$ cat src/rtl/mips_ctrl_pkg.sv
// Shared types and encodings for the multicycle MIPS controller: state codes,
// opcode/funct values, ALU codes and datapath select codes.
package mips_ctrl_pkg;

  typedef enum logic [3:0] {
    S_FETCH  = 4'd0,
    S_DECODE = 4'd1,
    S_MEMADR = 4'd2,
    S_MEMRD  = 4'd3,
    S_MEMWB  = 4'd4,
    S_MEMWR  = 4'd5,
    S_EXEC   = 4'd6,
    S_ALUWB  = 4'd7,
    S_BEQ    = 4'd8,
    S_ADDIEX = 4'd9,
    S_ADDIWB = 4'd10,
    S_JUMP   = 4'd11,
    S_JAL    = 4'd12,
    S_JR     = 4'd13
  } state_t;

  localparam logic [5:0] OP_RTYPE = 6'b000000;
  localparam logic [5:0] OP_LW    = 6'b100011;
  localparam logic [5:0] OP_SW    = 6'b101011;
  localparam logic [5:0] OP_BEQ   = 6'b000100;
  localparam logic [5:0] OP_ADDI  = 6'b001000;
  localparam logic [5:0] OP_J     = 6'b000010;
  localparam logic [5:0] OP_JAL   = 6'b000011;

  localparam logic [5:0] FN_ADD = 6'b100000;
  localparam logic [5:0] FN_SUB = 6'b100010;
  localparam logic [5:0] FN_AND = 6'b100100;
  localparam logic [5:0] FN_OR  = 6'b100101;
  localparam logic [5:0] FN_SLT = 6'b101010;
  localparam logic [5:0] FN_JR  = 6'b001000;

  localparam logic [2:0] ALU_ADD = 3'b010;
  localparam logic [2:0] ALU_SUB = 3'b110;
  localparam logic [2:0] ALU_AND = 3'b000;
  localparam logic [2:0] ALU_OR  = 3'b001;
  localparam logic [2:0] ALU_SLT = 3'b111;

  // aluop NONE yields alucontrol 000 so idle states drive all-zero controls
  localparam logic [1:0] ALUOP_NONE  = 2'b00;
  localparam logic [1:0] ALUOP_ADD   = 2'b01;
  localparam logic [1:0] ALUOP_SUB   = 2'b10;
  localparam logic [1:0] ALUOP_FUNCT = 2'b11;

  localparam logic [1:0] PCSRC_ALU    = 2'b00;
  localparam logic [1:0] PCSRC_ALUOUT = 2'b01;
  localparam logic [1:0] PCSRC_JUMP   = 2'b10;
  localparam logic [1:0] PCSRC_REGA   = 2'b11;

  localparam logic [1:0] SRCB_B     = 2'b00;
  localparam logic [1:0] SRCB_FOUR  = 2'b01;
  localparam logic [1:0] SRCB_IMM   = 2'b10;
  localparam logic [1:0] SRCB_IMMSH = 2'b11;

  localparam logic [1:0] RDST_RT = 2'b00;
  localparam logic [1:0] RDST_RD = 2'b01;
  localparam logic [1:0] RDST_RA = 2'b10;

  localparam logic [1:0] M2R_ALUOUT = 2'b00;
  localparam logic [1:0] M2R_MDR    = 2'b01;
  localparam logic [1:0] M2R_PC     = 2'b10;

  typedef struct packed {
    logic       memread;
    logic       memwrite;
    logic       iord;
    logic       irwrite;
    logic       pcen;
    logic [1:0] pcsrc;
    logic       alusrca;
    logic [1:0] alusrcb;
    logic [1:0] aluop;
    logic [1:0] regdst;
    logic [1:0] memtoreg;
    logic       regwrite;
  } ctrl_t;

endpackage

$ cat src/rtl/multicycle_aludec.sv
// ALU decoder: maps the controller's aluop class plus the R-type funct field
// onto the 3-bit ALU control code.
module multicycle_aludec
  import mips_ctrl_pkg::*;
(
  input  logic [1:0] aluop,
  input  logic [5:0] funct,
  output logic [2:0] alucontrol
);

  always_comb begin
    alucontrol = ALU_AND;
    case (aluop)
      ALUOP_ADD: alucontrol = ALU_ADD;
      ALUOP_SUB: alucontrol = ALU_SUB;
      ALUOP_FUNCT: begin
        case (funct)
          FN_ADD:  alucontrol = ALU_ADD;
          FN_SUB:  alucontrol = ALU_SUB;
          FN_AND:  alucontrol = ALU_AND;
          FN_OR:   alucontrol = ALU_OR;
          FN_SLT:  alucontrol = ALU_SLT;
          default: alucontrol = ALU_ADD;
        endcase
      end
      default: alucontrol = ALU_AND;
    endcase
  end

endmodule

$ cat src/rtl/multicycle_ctrl.sv
// Main controller FSM for the multicycle MIPS core: sequences the shared datapath,
// stalls on mem_ready and bounds every memory wait with a sticky-error timeout.
module multicycle_ctrl
  import mips_ctrl_pkg::*;
#(
  parameter int MAX_WAIT = 255,
  parameter int WAIT_W   = 8
) (
  input  logic       clk,
  input  logic       reset,
  input  logic [5:0] op,
  input  logic [5:0] funct,
  input  logic       zero,
  input  logic       mem_ready,
  output logic       memread,
  output logic       memwrite,
  output logic       iord,
  output logic       irwrite,
  output logic       pcen,
  output logic [1:0] pcsrc,
  output logic       alusrca,
  output logic [1:0] alusrcb,
  output logic [2:0] alucontrol,
  output logic [1:0] regdst,
  output logic [1:0] memtoreg,
  output logic       regwrite,
  output logic       mem_err,
  output logic [3:0] state_o
);

  state_t              state_q, state_d;
  logic [WAIT_W-1:0]   waitcnt_q, waitcnt_d;
  logic                mem_err_q, mem_err_d;
  logic                is_wait, timeout;
  ctrl_t               c, co;

  always_comb begin
    is_wait   = (state_q == S_FETCH) || (state_q == S_MEMRD) || (state_q == S_MEMWR);
    timeout   = is_wait && !mem_ready && (waitcnt_q == WAIT_W'(MAX_WAIT));
    mem_err_d = mem_err_q | timeout;
    waitcnt_d = '0;
    // counter only runs while stalled; any exit (ready or timeout) leaves it at zero
    if (is_wait && !mem_ready && !timeout) waitcnt_d = waitcnt_q + WAIT_W'(1);

    state_d = state_q;
    case (state_q)
      S_FETCH:  if (mem_ready) state_d = S_DECODE;
      S_DECODE: begin
        case (op)
          OP_LW, OP_SW: state_d = S_MEMADR;
          OP_RTYPE:     state_d = (funct == FN_JR) ? S_JR : S_EXEC;
          OP_BEQ:       state_d = S_BEQ;
          OP_ADDI:      state_d = S_ADDIEX;
          OP_J:         state_d = S_JUMP;
          OP_JAL:       state_d = S_JAL;
          default:      state_d = S_FETCH;
        endcase
      end
      S_MEMADR: state_d = (op == OP_LW) ? S_MEMRD : S_MEMWR;
      S_MEMRD:  if (mem_ready) state_d = S_MEMWB;
                else if (timeout) state_d = S_FETCH;
      S_MEMWR:  if (mem_ready || timeout) state_d = S_FETCH;
      S_EXEC:   state_d = S_ALUWB;
      S_ADDIEX: state_d = S_ADDIWB;
      default:  state_d = S_FETCH;
    endcase
  end

  always_ff @(posedge clk or negedge reset) begin
    if (!reset) begin
      state_q   <= S_FETCH;
      waitcnt_q <= '0;
      mem_err_q <= 1'b0;
    end else begin
      state_q   <= state_d;
      waitcnt_q <= waitcnt_d;
      mem_err_q <= mem_err_d;
    end
  end

  always_comb begin
    c = '0;
    case (state_q)
      S_FETCH: begin
        c.memread = 1'b1;
        if (mem_ready) begin
          c.irwrite = 1'b1;
          c.pcen    = 1'b1;
          c.alusrcb = SRCB_FOUR;
          c.aluop   = ALUOP_ADD;
          c.pcsrc   = PCSRC_ALU;
        end
      end
      S_DECODE: begin
        c.alusrcb = SRCB_IMMSH;
        c.aluop   = ALUOP_ADD;
      end
      S_MEMADR, S_ADDIEX: begin
        c.alusrca = 1'b1;
        c.alusrcb = SRCB_IMM;
        c.aluop   = ALUOP_ADD;
      end
      S_MEMRD: begin
        c.memread = 1'b1;
        c.iord    = 1'b1;
      end
      S_MEMWB: begin
        c.regdst   = RDST_RT;
        c.memtoreg = M2R_MDR;
        c.regwrite = 1'b1;
      end
      S_MEMWR: begin
        c.memwrite = 1'b1;
        c.iord     = 1'b1;
      end
      S_EXEC: begin
        c.alusrca = 1'b1;
        c.alusrcb = SRCB_B;
        c.aluop   = ALUOP_FUNCT;
      end
      S_ALUWB: begin
        c.regdst   = RDST_RD;
        c.memtoreg = M2R_ALUOUT;
        c.regwrite = 1'b1;
      end
      S_BEQ: begin
        c.alusrca = 1'b1;
        c.alusrcb = SRCB_B;
        c.aluop   = ALUOP_SUB;
        c.pcsrc   = PCSRC_ALUOUT;
        c.pcen    = zero;
      end
      S_ADDIWB: begin
        c.regdst   = RDST_RT;
        c.memtoreg = M2R_ALUOUT;
        c.regwrite = 1'b1;
      end
      S_JUMP: begin
        c.pcsrc = PCSRC_JUMP;
        c.pcen  = 1'b1;
      end
      S_JAL: begin
        c.pcsrc    = PCSRC_JUMP;
        c.pcen     = 1'b1;
        c.regdst   = RDST_RA;
        c.memtoreg = M2R_PC;
        c.regwrite = 1'b1;
      end
      S_JR: begin
        c.pcsrc = PCSRC_REGA;
        c.pcen  = 1'b1;
      end
      default: c = '0;
    endcase
  end

  // strobes must fall the moment reset asserts, not at the next clock edge
  assign co = reset ? c : '0;

  multicycle_aludec u_aludec (
    .aluop      (co.aluop),
    .funct      (funct),
    .alucontrol (alucontrol)
  );

  assign memread  = co.memread;
  assign memwrite = co.memwrite;
  assign iord     = co.iord;
  assign irwrite  = co.irwrite;
  assign pcen     = co.pcen;
  assign pcsrc    = co.pcsrc;
  assign alusrca  = co.alusrca;
  assign alusrcb  = co.alusrcb;
  assign regdst   = co.regdst;
  assign memtoreg = co.memtoreg;
  assign regwrite = co.regwrite;
  assign mem_err  = mem_err_q;
  assign state_o  = state_q;

endmodule

$ cat config.mk
export PLATFORM = ihp-sg13g2
export DESIGN_NAME = multicycle_ctrl
export DESIGN_NICKNAME = d
export VERILOG_FILES = /design/src/rtl/mips_ctrl_pkg.sv /design/src/rtl/multicycle_aludec.sv /design/src/rtl/multicycle_ctrl.sv
export SDC_FILE = /design/constraint.sdc
export NUM_CORES = 1
export LEC_CHECK = 0
export BUFFER_PORTS_ARGS = -buffer_cell sg13g2_buf_2
export CAP_MARGIN = 20
export CORE_MARGIN = 22
export CORE_UTILIZATION = 45
export CTS_CLUSTER_DIAMETER = 30
export DETAILED_ROUTE_END_ITERATION = 7
export HOLD_SLACK_MARGIN = 0.06
export PLACE_DENSITY_LB_ADDON = 0.3
export SLEW_MARGIN = 40
export SYNTH_ARGS = -nofsm -noshare
export SYNTH_HDL_FRONTEND = slang
export SYNTH_SLANG_ARGS = --single-unit
$ cat constraint.sdc
create_clock -name clk -period 2.75 [get_ports clk]
set_clock_uncertainty 0.15 [all_clocks]
set_input_delay 0.55 -clock clk [delete_from_list [all_inputs] [get_ports clk]]
set_output_delay 0.55 -clock clk [all_outputs]
set_load 0.01 [all_outputs]
==> results_dict.tcl, run 1 <==
set metrics [dict create \
    synth_area_mm2 0.00196 \
    min_from "mem_err$_DFF_PN0_" \
    path_class "flip-flop to output port" \
    cts_tree "done" \
    ys_seq_area_frac 0.324 \
    clk_pin_slew_ns 0.07 \
    diodes 0 \
    grt_max_degree 9 \
    layout-drive-gt1-share 0.221 \
    synth_warnings 1 \
    drtPass1Iterations 4 \
    cp_slowest_stage_delay_ns 0.30 \
    ant_nets 0 \
    ys_ff_latch 13 \
    place_area_mm2 0.00230 \
    yosys.cell_types.count 30 \
    outcome "finished, final reports clean" \
    p_leak_nw 125 \
    hold_viol 0 \
    syn-num-nets 170 \
    finalNetCount 216 \
    path_cells "buf_1, inv_1, a21o_1, a21oi_1, a21oi_1, nor4_1, buf_2" \
    ir_worst_vdd_uv 2100 \
    rows 17 \
    worstSetupEndpointType "output port" \
    floorplan.die_area_mm2 0.0121 \
    slowest_stage "dfrbpq_1" \
    clock_path_buffers 2 \
    crit_family "buffers and inverters" \
    grt_pass1_vias 1142 \
    max_freq_mhz 490 \
    crit_buf_inv 3 \
    reg2reg_from "state_o[2]$_DFFE_PN0P_" \
    rsz0062_at_grt "false" \
    hold_buffers 0 \
    htreeDepth 1 \
    viasPerCell 5.90 \
    setup_tns_ns 0 \
    avgSynthCellArea_um2 12.7 \
    pin_count 39 \
    power_density_mw_per_mm2 295 \
    syn_to_final_growth_pct 18.9 \
    cts_root_buf "buf_2" \
    finalSetupViolCount 0 \
    worst_slew_pin_slew_ns 0.255 \
    critPathLaunchType "flip-flop" \
    port_buffers 38 \
    finalCriticalPeriod_ns 2.04 \
    die_w_um 110 \
    die-height_um 110 \
    initial_utilization 0.465 \
    hold_path.class "flip-flop to flip-flop" \
    antenna_found_initial 0 \
    globalplace.congestion 0.539 \
    drv_slew 0 \
    clk_latency_ns 0.17 \
    setup.worst_path.start "state_o[2]$_DFFE_PN0P_" \
    synthTopCellsByArea "dfrbpq_1 (32%), nor2_1 (11%), nand2_1 (5.9%)" \
    wl_per_cell_um 22.4 \
    final_area_mm2 0.00234 \
    drt-initial-drc-count 63 \
    cts_buffers 3 \
    yosys.area.top_type "dfrbpq_1" \
    drv_cap 0 \
    fin_crit_sh 0.742 \
    taps 0 \
    maxSlewHeadroom 0.898 \
    grt-ovfl-total 0 \
    yosysTopAreaCellShare 0.324 \
    cts_resized 0 \
    syn_inst 154 \
    clock_sinks 13 \
    drc 0 \
    drt_wl_total_mm 4.46 \
    cp_max_fo 8 \
    grt_pass1_wl_mm 7.20 \
    cts_setup_buffers 0 \
    required_ns 2.05 \
    path_common_cell "a21oi_1" \
    via_count 1175 \
    crit_arrival_ns 1.34 \
    drv_fanout 0 \
    hpwl_mm 3.72 \
    track_usage 0.0510 \
    core_area_mm2 0.00423 \
]
==> state kept, by name (all words and copies together) (netlist names) <==
signal / count
state_o: 4
waitcnt_q: 8
mem_err: 1
==> final timing paths <==
path                       slack, ns  cells past startpoint                endpoint
max reg2reg                     1.25                      6  waitcnt_q[2]$_DFF_PN0_
min in group asynchronous       0.62                      2  waitcnt_q[4]$_DFF_PN0_
max                             0.71                      7           alucontrol[2]
min                             0.14                      1       mem_err$_DFF_PN0_
min reg2reg                     0.14                      1       mem_err$_DFF_PN0_
max in group asynchronous       1.53                      3  state_o[1]$_DFFE_PN0P_
==> cells by family after synthesis <==
family                 synth area share
AND/OR/NAND/NOR                   0.427
AO/OA/AOI/OAI                     0.114
buffers and inverters            0.0592
flip-flops                        0.324
XOR/XNOR                         0.0665
multiplexers                    0.00924
==> cell usage after synthesis <==
cell type  count
a21o_1         1
a21oi_1       10
a21oi_2        2
a221oi_1       1
a22oi_1        2
and2_1         4
and3_1         1
and4_1         3
and4_2         1
buf_1          3
buf_2          2
buf_4          1
buf_8          1
dfrbpq_1      13
inv_1          7
mux2_1         1
nand2_1       16
nand2b_1       7
nand3_1        7
nand3b_1       2
nand4_1        6
nor2_1        30
nor2b_1        5
nor3_1         5
nor4_1         6
o21ai_1        6
or2_1          1
or3_1          1
xnor2_1        3
xor2_1         6
==> metal layers <==
| layer | share of wire | up-vias | routed length [um] | GRT usage |
|---|---|---|---|---|
| Metal2 | 0.58 | 530 | 2610 | 0.141 |
| Metal5 | 0 | - | 0 | 0 |
| Metal4 | 0.0096 | 0 | 43 | 0 |
| Metal1 | - | 628 | - | - |
| Metal3 | 0.41 | 17 | 1810 | 0.0717 |
==> layout make-up <==
| cell class | instances | area, um^2 |
|---|---|---|
| Clock buffer | 3 | 27.2 |
| Timing Repair Buffer | 48 | 417 |
| Clock inverter | 1 | 5.44 |
| Sequential cell | 13 | 637 |
| Inverter | 7 | 38.1 |
| Multi-Input combinational cell | 127 | 1210 |
| Fill cell | 258 | 1890 |
==> metrics by stage <==
step / hold WS, ns / std cells / util / power (mW) / setup WS (ns)
3_3_place_gp: 0.125 / 195 / 0.545 / 0.628 / 0.806
2_1_floorplan: 0.128 / 154 / - / 0.546 / 1.02
6_report: 0.140 / 199 / 0.553 / 0.689 / 0.710
5_1_grt: 0.153 / 199 / 0.553 / 0.735 / 0.529
4_1_cts: 0.146 / 199 / 0.553 / 0.691 / 0.724
3_5_place_dp: 0.127 / 195 / 0.545 / 0.635 / 0.766
==> report_power, final <==
group | switching [mW] | total (mW) | internal, mW
logic | 0.190 | 0.314 | 0.124
clock network | 0.0371 | 0.0602 | 0.0230
registers | 0.0220 | 0.315 | 0.293
==> cells in the final DEF (no fill, tap or decap), types with 2 or more instances in the layout <==
master / instances
and4_1: 3
buf_2: 41
o21ai_1: 6
xnor2_1: 3
buf_1: 10
nor2_1: 30
nand2_1: 16
nand4_1: 6
inv_1: 8
nor3_1: 5
xor2_1: 6
a21oi_2: 2
a21oi_1: 10
nor4_1: 6
nor2b_1: 5
nand3b_1: 2
dfrbpq_1: 13
nand3_1: 7
and2_1: 4
a22oi_1: 2
nand2b_1: 7
Note: power is estimated with default switching activity, not from simulation.
==> run 2, diff against run 1 <==
--- a/config.mk
+++ b/config.mk
@@ -5,6 +5,7 @@
 export SDC_FILE = /design/constraint.sdc
 export NUM_CORES = 1
 export LEC_CHECK = 0
+export ABC_AREA = 1
 export BUFFER_PORTS_ARGS = -buffer_cell sg13g2_buf_2
 export CAP_MARGIN = 20
 export CORE_MARGIN = 22
==> constraint.sdc (replaced) <==
create_clock -name clk -period 1.75 [get_ports clk]
set_clock_uncertainty 0.15 [all_clocks]
set_input_delay 0.35 -clock clk [delete_from_list [all_inputs] [get_ports clk]]
set_output_delay 0.35 -clock clk [all_outputs]
set_load 0.01 [all_outputs]
==> run 2 against run 1 <==
Net effect: area after synthesis down 5.6%; wire length is 4.9% lower; non-clock buffer count did not move; total power increased by 51%; die area decreased by 3.4%; count of clock-buffer cells in the layout is the same; global-route usage shrank 0.23 points; final area down 2.9%; synthesized cell count up 4.5%.
==> results_dict.tcl, run 2 <==
set metrics [dict create \
    postLayoutCoreUtil 0.587 \
    clock_sinks 13 \
    outcome "finished, final reports clean" \
    drt_wl_total_mm 4.24 \
    synth_warnings 1 \
    drc 0 \
    p_leak_nw 105 \
    via_count 1144 \
    diodes 0 \
    drv_cap 0 \
    slowest_stage "dfrbpq_2" \
    final_area_mm2 0.00227 \
    hold_viol 0 \
    rows 16 \
    reg2reg_depth 8 \
    cp_slowest_stage_delay_ns 0.23 \
    largest_reg_flops 8 \
    floorplan.die_area_mm2 0.0117 \
    ys.flop_type "dfrbpq_1" \
    required_ns 1.25 \
    die-height_um 108 \
    htreeDepth 1 \
    clk_pin_slew_ns 0.07 \
    final_common_cell "buf_2" \
    drt-initial-drc-count 55 \
    cts_buffers 3 \
    synthTopCellsByArea "dfrbpq_1 (34%), nand2_1 (11%), nor2_1 (8.6%)" \
    cts_tree "done" \
    viasPerCell 5.42 \
    path_class "flip-flop to output port" \
    clock_path_buffers 2 \
    holdPathStages 2 \
    synthTopCellsByCount "inv_1 (29), nand2_1 (29), nor2_1 (22)" \
    hpwl_mm 3.55 \
    antenna_found_initial 0 \
    ys_ff_latch 13 \
    drv_slew 0 \
    finalSetupViolCount 0 \
    track_usage 0.0487 \
    yosys.cell_types.count 19 \
    power_density_mw_per_mm2 458 \
    cp_max_fo 6 \
    ir_worst_vdd_uv 4160 \
    yosysTopAreaCellShare 0.344 \
    syn-num-nets 177 \
    wl_per_cell_um 20.1 \
    grt_max_degree 9 \
    drv_fanout 0 \
    fin_crit_sh 0.933 \
    globalplace.congestion 0.543 \
    critPathLaunchType "flip-flop" \
    pre_cts_ws_ns 0.122 \
    syn_to_final_growth_pct 22.4 \
    drtPass1Iterations 4 \
    grt_pass1_vias 1071 \
    synth_area_mm2 0.00185 \
    finalNetCount 228 \
    grt-ovfl-total 0 \
    ys_seq_area_frac 0.344 \
    syn_inst 161 \
    layout_common_cells "buf_2 (41), inv_1 (30), nand2_1 (29)" \
    maxSlewHeadroom 0.914 \
    cts_root_buf "buf_2" \
    worst_slack_ns 0.117 \
    max_freq_mhz 612 \
    core_area_mm2 0.00386 \
    taps 0 \
    port_buffers 38 \
    hold_path.class "flip-flop to flip-flop" \
    regMostFlops "waitcnt_q" \
    place_area_mm2 0.00219 \
    yosys.area.top_type "dfrbpq_1" \
    finalCriticalPeriod_ns 1.63 \
    path_cells "inv_1, nand3_1, nor2_2, nand4_1, nand2b_1, o21ai_1, buf_2" \
    die_w_um 108 \
    avgSynthCellArea_um2 11.5 \
    crit_arrival_ns 1.13 \
    pin_count 39 \
    worstSetupEndpointType "output port" \
    ant_nets 0 \
    worst_slew_pin_slew_ns 0.217 \
    initial_utilization 0.480 \
    hold_buffers 0 \
    grt_pass1_wl_mm 6.49 \
    clk_latency_ns 0.17 \
    layout-drive-gt1-share 0.251 \
]
[run 2: power by group]
| group | internal [mW] | switching, mW | total (mW) |
|---|---|---|---|
| registers | 0.466 | 0.0405 | 0.506 |
| logic | 0.163 | 0.271 | 0.434 |
| clock network | 0.0362 | 0.0610 | 0.0973 |
| total | 0.665 | 0.372 | 1.04 |
[run 2: what timing repair did]
action                     in CTS  in global routing
setup endpoints to repair       0                  3
setup buffers                   0                  4
resized for setup               0                  6
[run 2: worst max-delay path, delay by kind of cell (launching register included)]
| family | cells | cell delay (ns) |
|---|---|---|
| DFF | 1 | 0.23 |
| and+or+nand+nor | 4 | 0.47 |
| AOI/OAI and AO/OA | 1 | 0.04 |
| buffers and inverters | 2 | 0.21 |
[run 2: layout make-up]
class	count	area, um^2
Clock buffer	3	27.2
Clock inverter	1	5.44
Fill cell	241	1590
Inverter	29	158
Multi-Input combinational cell	117	1020
Sequential cell	13	644
Timing Repair Buffer	48	417
[run 2: path summary, 6_finish.rpt]
path,startpoint,slack [ns],to
worst min-delay path,mem_err$_DFF_PN0_,0.14,mem_err$_DFF_PN0_
max in group asynchronous,reset,0.77,state_o[1]$_DFFE_PN0P_
worst max register to register,state_o[2]$_DFFE_PN0P_,0.36,state_o[1]$_DFFE_PN0P_
min in group asynchronous,reset,0.44,waitcnt_q[3]$_DFF_PN0_
worst min register to register,mem_err$_DFF_PN0_,0.14,mem_err$_DFF_PN0_
worst max-delay path,state_o[3]$_DFFE_PN0P_,0.12,alucontrol[0]
[run 2: cell families after synthesis]
group	synth area share
AO/OA/AOI/OAI	0.0911
AND/OR/NAND/NOR	0.444
flip-flops	0.344
XOR/XNOR	0.00784
buffers and inverters	0.114
[run 2: per-layer routing]
layer,track usage,wire [um],vias to the layer above,share of wire
Metal1,-,-,619,-
Metal2,0.132,2520,507,0.59
Metal3,0.0707,1670,18,0.39
Metal4,0,54,0,0.013
Metal5,0,0,-,0
[run 2: per-stage QoR]
step,TNS (ns),hold slack [ns],cells,power (mW)
4_1_cts,0,0.144,207,1.02
3_3_place_gp,0,0.122,203,0.919
5_1_grt,-0.000580,0.161,211,1.10
3_5_place_dp,0,0.124,203,0.928
6_report,0,0.144,211,1.04
2_1_floorplan,0,0.110,161,0.798
==> run 3, diff against run 2 <==
--- a/config.mk
+++ b/config.mk
@@ -9,11 +9,12 @@
 export BUFFER_PORTS_ARGS = -buffer_cell sg13g2_buf_2
 export CAP_MARGIN = 20
 export CORE_MARGIN = 22
-export CORE_UTILIZATION = 45
+export CORE_UTILIZATION = 30
 export CTS_CLUSTER_DIAMETER = 30
 export DETAILED_ROUTE_END_ITERATION = 7
 export HOLD_SLACK_MARGIN = 0.06
 export PLACE_DENSITY_LB_ADDON = 0.3
+export REMOVE_ABC_BUFFERS = 1
 export SLEW_MARGIN = 40
 export SYNTH_ARGS = -nofsm -noshare
 export SYNTH_HDL_FRONTEND = slang
==> run 3 against run 2 <==
Net effect: cell count is 1.4% lower; combinational power hardly changed; largest power group unchanged; flip-flop and latch count stayed put; first-iteration DRC count is 20% lower; register-to-register slack better by 0.13 ns; critical endpoint unchanged; non-clock buffer count is 3 lower.
==> results_dict.tcl, run 3 (same netlist as run 2, synthesis figures left out) <==
set metrics [dict create \
    cp_max_fo 6 \
    cts_root_buf "buf_4" \
    reg2reg_depth 5 \
    power_density_mw_per_mm2 473 \
    port_buffers 38 \
    grt-ovfl-total 0 \
    p_leak_nw 234 \
    fin_crit_sh 0.951 \
    required_ns 1.25 \
    rrSetupSlack_ns 0.49 \
    floorplan.die_area_mm2 0.0150 \
    cts_tree "done" \
    finalSetupViolCount 0 \
    drt_wl_total_mm 4.18 \
    grt_max_degree 9 \
    track_usage 0.0387 \
    initial_utilization 0.313 \
    maxSlewHeadroom 0.910 \
    drt-initial-drc-count 44 \
    htreeDepth 1 \
    wl_metal3_mm 2.06 \
    finalNetCount 225 \
    worstSetupEndpointType "output port" \
    viasPerCell 5.29 \
    cts_buffers 3 \
    drc 0 \
    diodes 0 \
    rr_endpoint "waitcnt_q[1]$_DFF_PN0_" \
    rows 20 \
    layout_common_cells "buf_2 (39), inv_1 (30), nand2_1 (29)" \
    clk_pin_slew_ns 0.05 \
    wl_metal2_mm 2.08 \
    worst_slew_pin_slew_ns 0.227 \
    grt_pass1_vias 1185 \
    core_area_mm2 0.00591 \
    ant_nets 0 \
    critPathLaunchType "flip-flop" \
    final_common_cell "buf_2" \
    path_class "flip-flop to output port" \
    pin_count 39 \
    total_power_mw 1.07 \
    reg2reg_from "state_o[2]$_DFFE_PN0P_" \
    drv_slew 0 \
    drv_fanout 0 \
    outcome "finished, final reports clean" \
    rsz0062_at_grt "false" \
    largest_reg_flops 8 \
    setup.worst_path.start "state_o[3]$_DFFE_PN0P_" \
    holdPathStages 2 \
    regMostFlops "waitcnt_q" \
    grt_pass1_wl_mm 6.87 \
    layout-drive-gt1-share 0.245 \
    antenna_found_initial 0 \
    clock_sinks 13 \
    globalplace.congestion 0.564 \
    hold_viol 0 \
    ir_worst_vdd_uv 3800 \
    hold_buffers 0 \
    max_freq_mhz 601 \
    clk_latency_ns 0.17 \
    via_count 1101 \
    min_from "mem_err$_DFF_PN0_" \
    syn_to_final_growth_pct 21.6 \
    holdPathEnd "mem_err$_DFF_PN0_" \
    hold_path.class "flip-flop to flip-flop" \
    clock_path_buffers 2 \
    metal4WireLength_um 49 \
    taps 0 \
    drtPass1Iterations 4 \
    hpwl_mm 3.57 \
    setup_tns_ns 0 \
    wl_per_cell_um 20.1 \
    finalCriticalPeriod_ns 1.66 \
    drv_cap 0 \
    die_w_um 123 \
    crit_arrival_ns 1.16 \
    die-height_um 123 \
]
## run 3: cell count changes in the layout (fill, tap and decap cells not counted), sizes merged
| cell | change |
|---|---|
| buf | -3 |
## run 3: what timing repair did
action / CTS / global route
setup endpoints to repair: 0 / 3
gates resized for setup: 0 / 4
setup buffers: 0 / 1
endpoints found under the hold margin: 0 / 0
## run 3: final cells by class
type	count	area [um^2]
clock buffer	3	43.5
sequential	13	640
timing repair buffer	45	397
fill	407	3660
inverter	29	158
clock inverter	1	5.44
multi-input combinational	117	1010
## run 3: worst max path at each step
stage	end	slack [ns]	cells past startpoint
2_1_floorplan	alucontrol[1]	0.27	8
3_3_place_gp	alucontrol[1]	0.14	9
3_5_place_dp	alucontrol[1]	0.12	9
4_1_cts	alucontrol[1]	0.02	9
5_1_grt	alucontrol[1]	0.004	9
6_report	alucontrol[0]	0.09	7
## run 3: where the power goes
| group | internal, mW | switching (mW) |
|---|---|---|
| clock network | 0.0649 | 0.0605 |
| registers | 0.467 | 0.0429 |
| logic | 0.160 | 0.271 |
## run 3: routing by layer
| metal | share of wire | global-route usage | up-vias |
|---|---|---|---|
| Metal1 | - | - | 616 |
| Metal2 | 0.50 | 0.0901 | 474 |
| Metal3 | 0.49 | 0.0673 | 11 |
| Metal4 | 0.012 | 0 | 0 |
| Metal5 | 0 | 0 | - |
## run 3: worst max-delay path, cell delays in order (launching register included)
cell and delay, ns:
dfrbpq_1 0.24, inv_1 0.12, nand3_1 0.12, nor2_2 0.11
nand4_1 0.13, nand2b_1 0.11, o21ai_1 0.04, buf_2 0.11
## run 3: stage by stage
step           setup slack, ns  area, um^2   util  std cells  hold slack, ns
2_1_floorplan            0.269        1800      -        159           0.110
3_3_place_gp             0.144        2190  0.370        203           0.122
3_5_place_dp             0.117        2190  0.370        203           0.125
4_1_cts                 0.0197        2240  0.378        207           0.139
5_1_grt                0.00376        2250  0.381        208           0.159
6_report                0.0855        2250  0.381        208           0.137
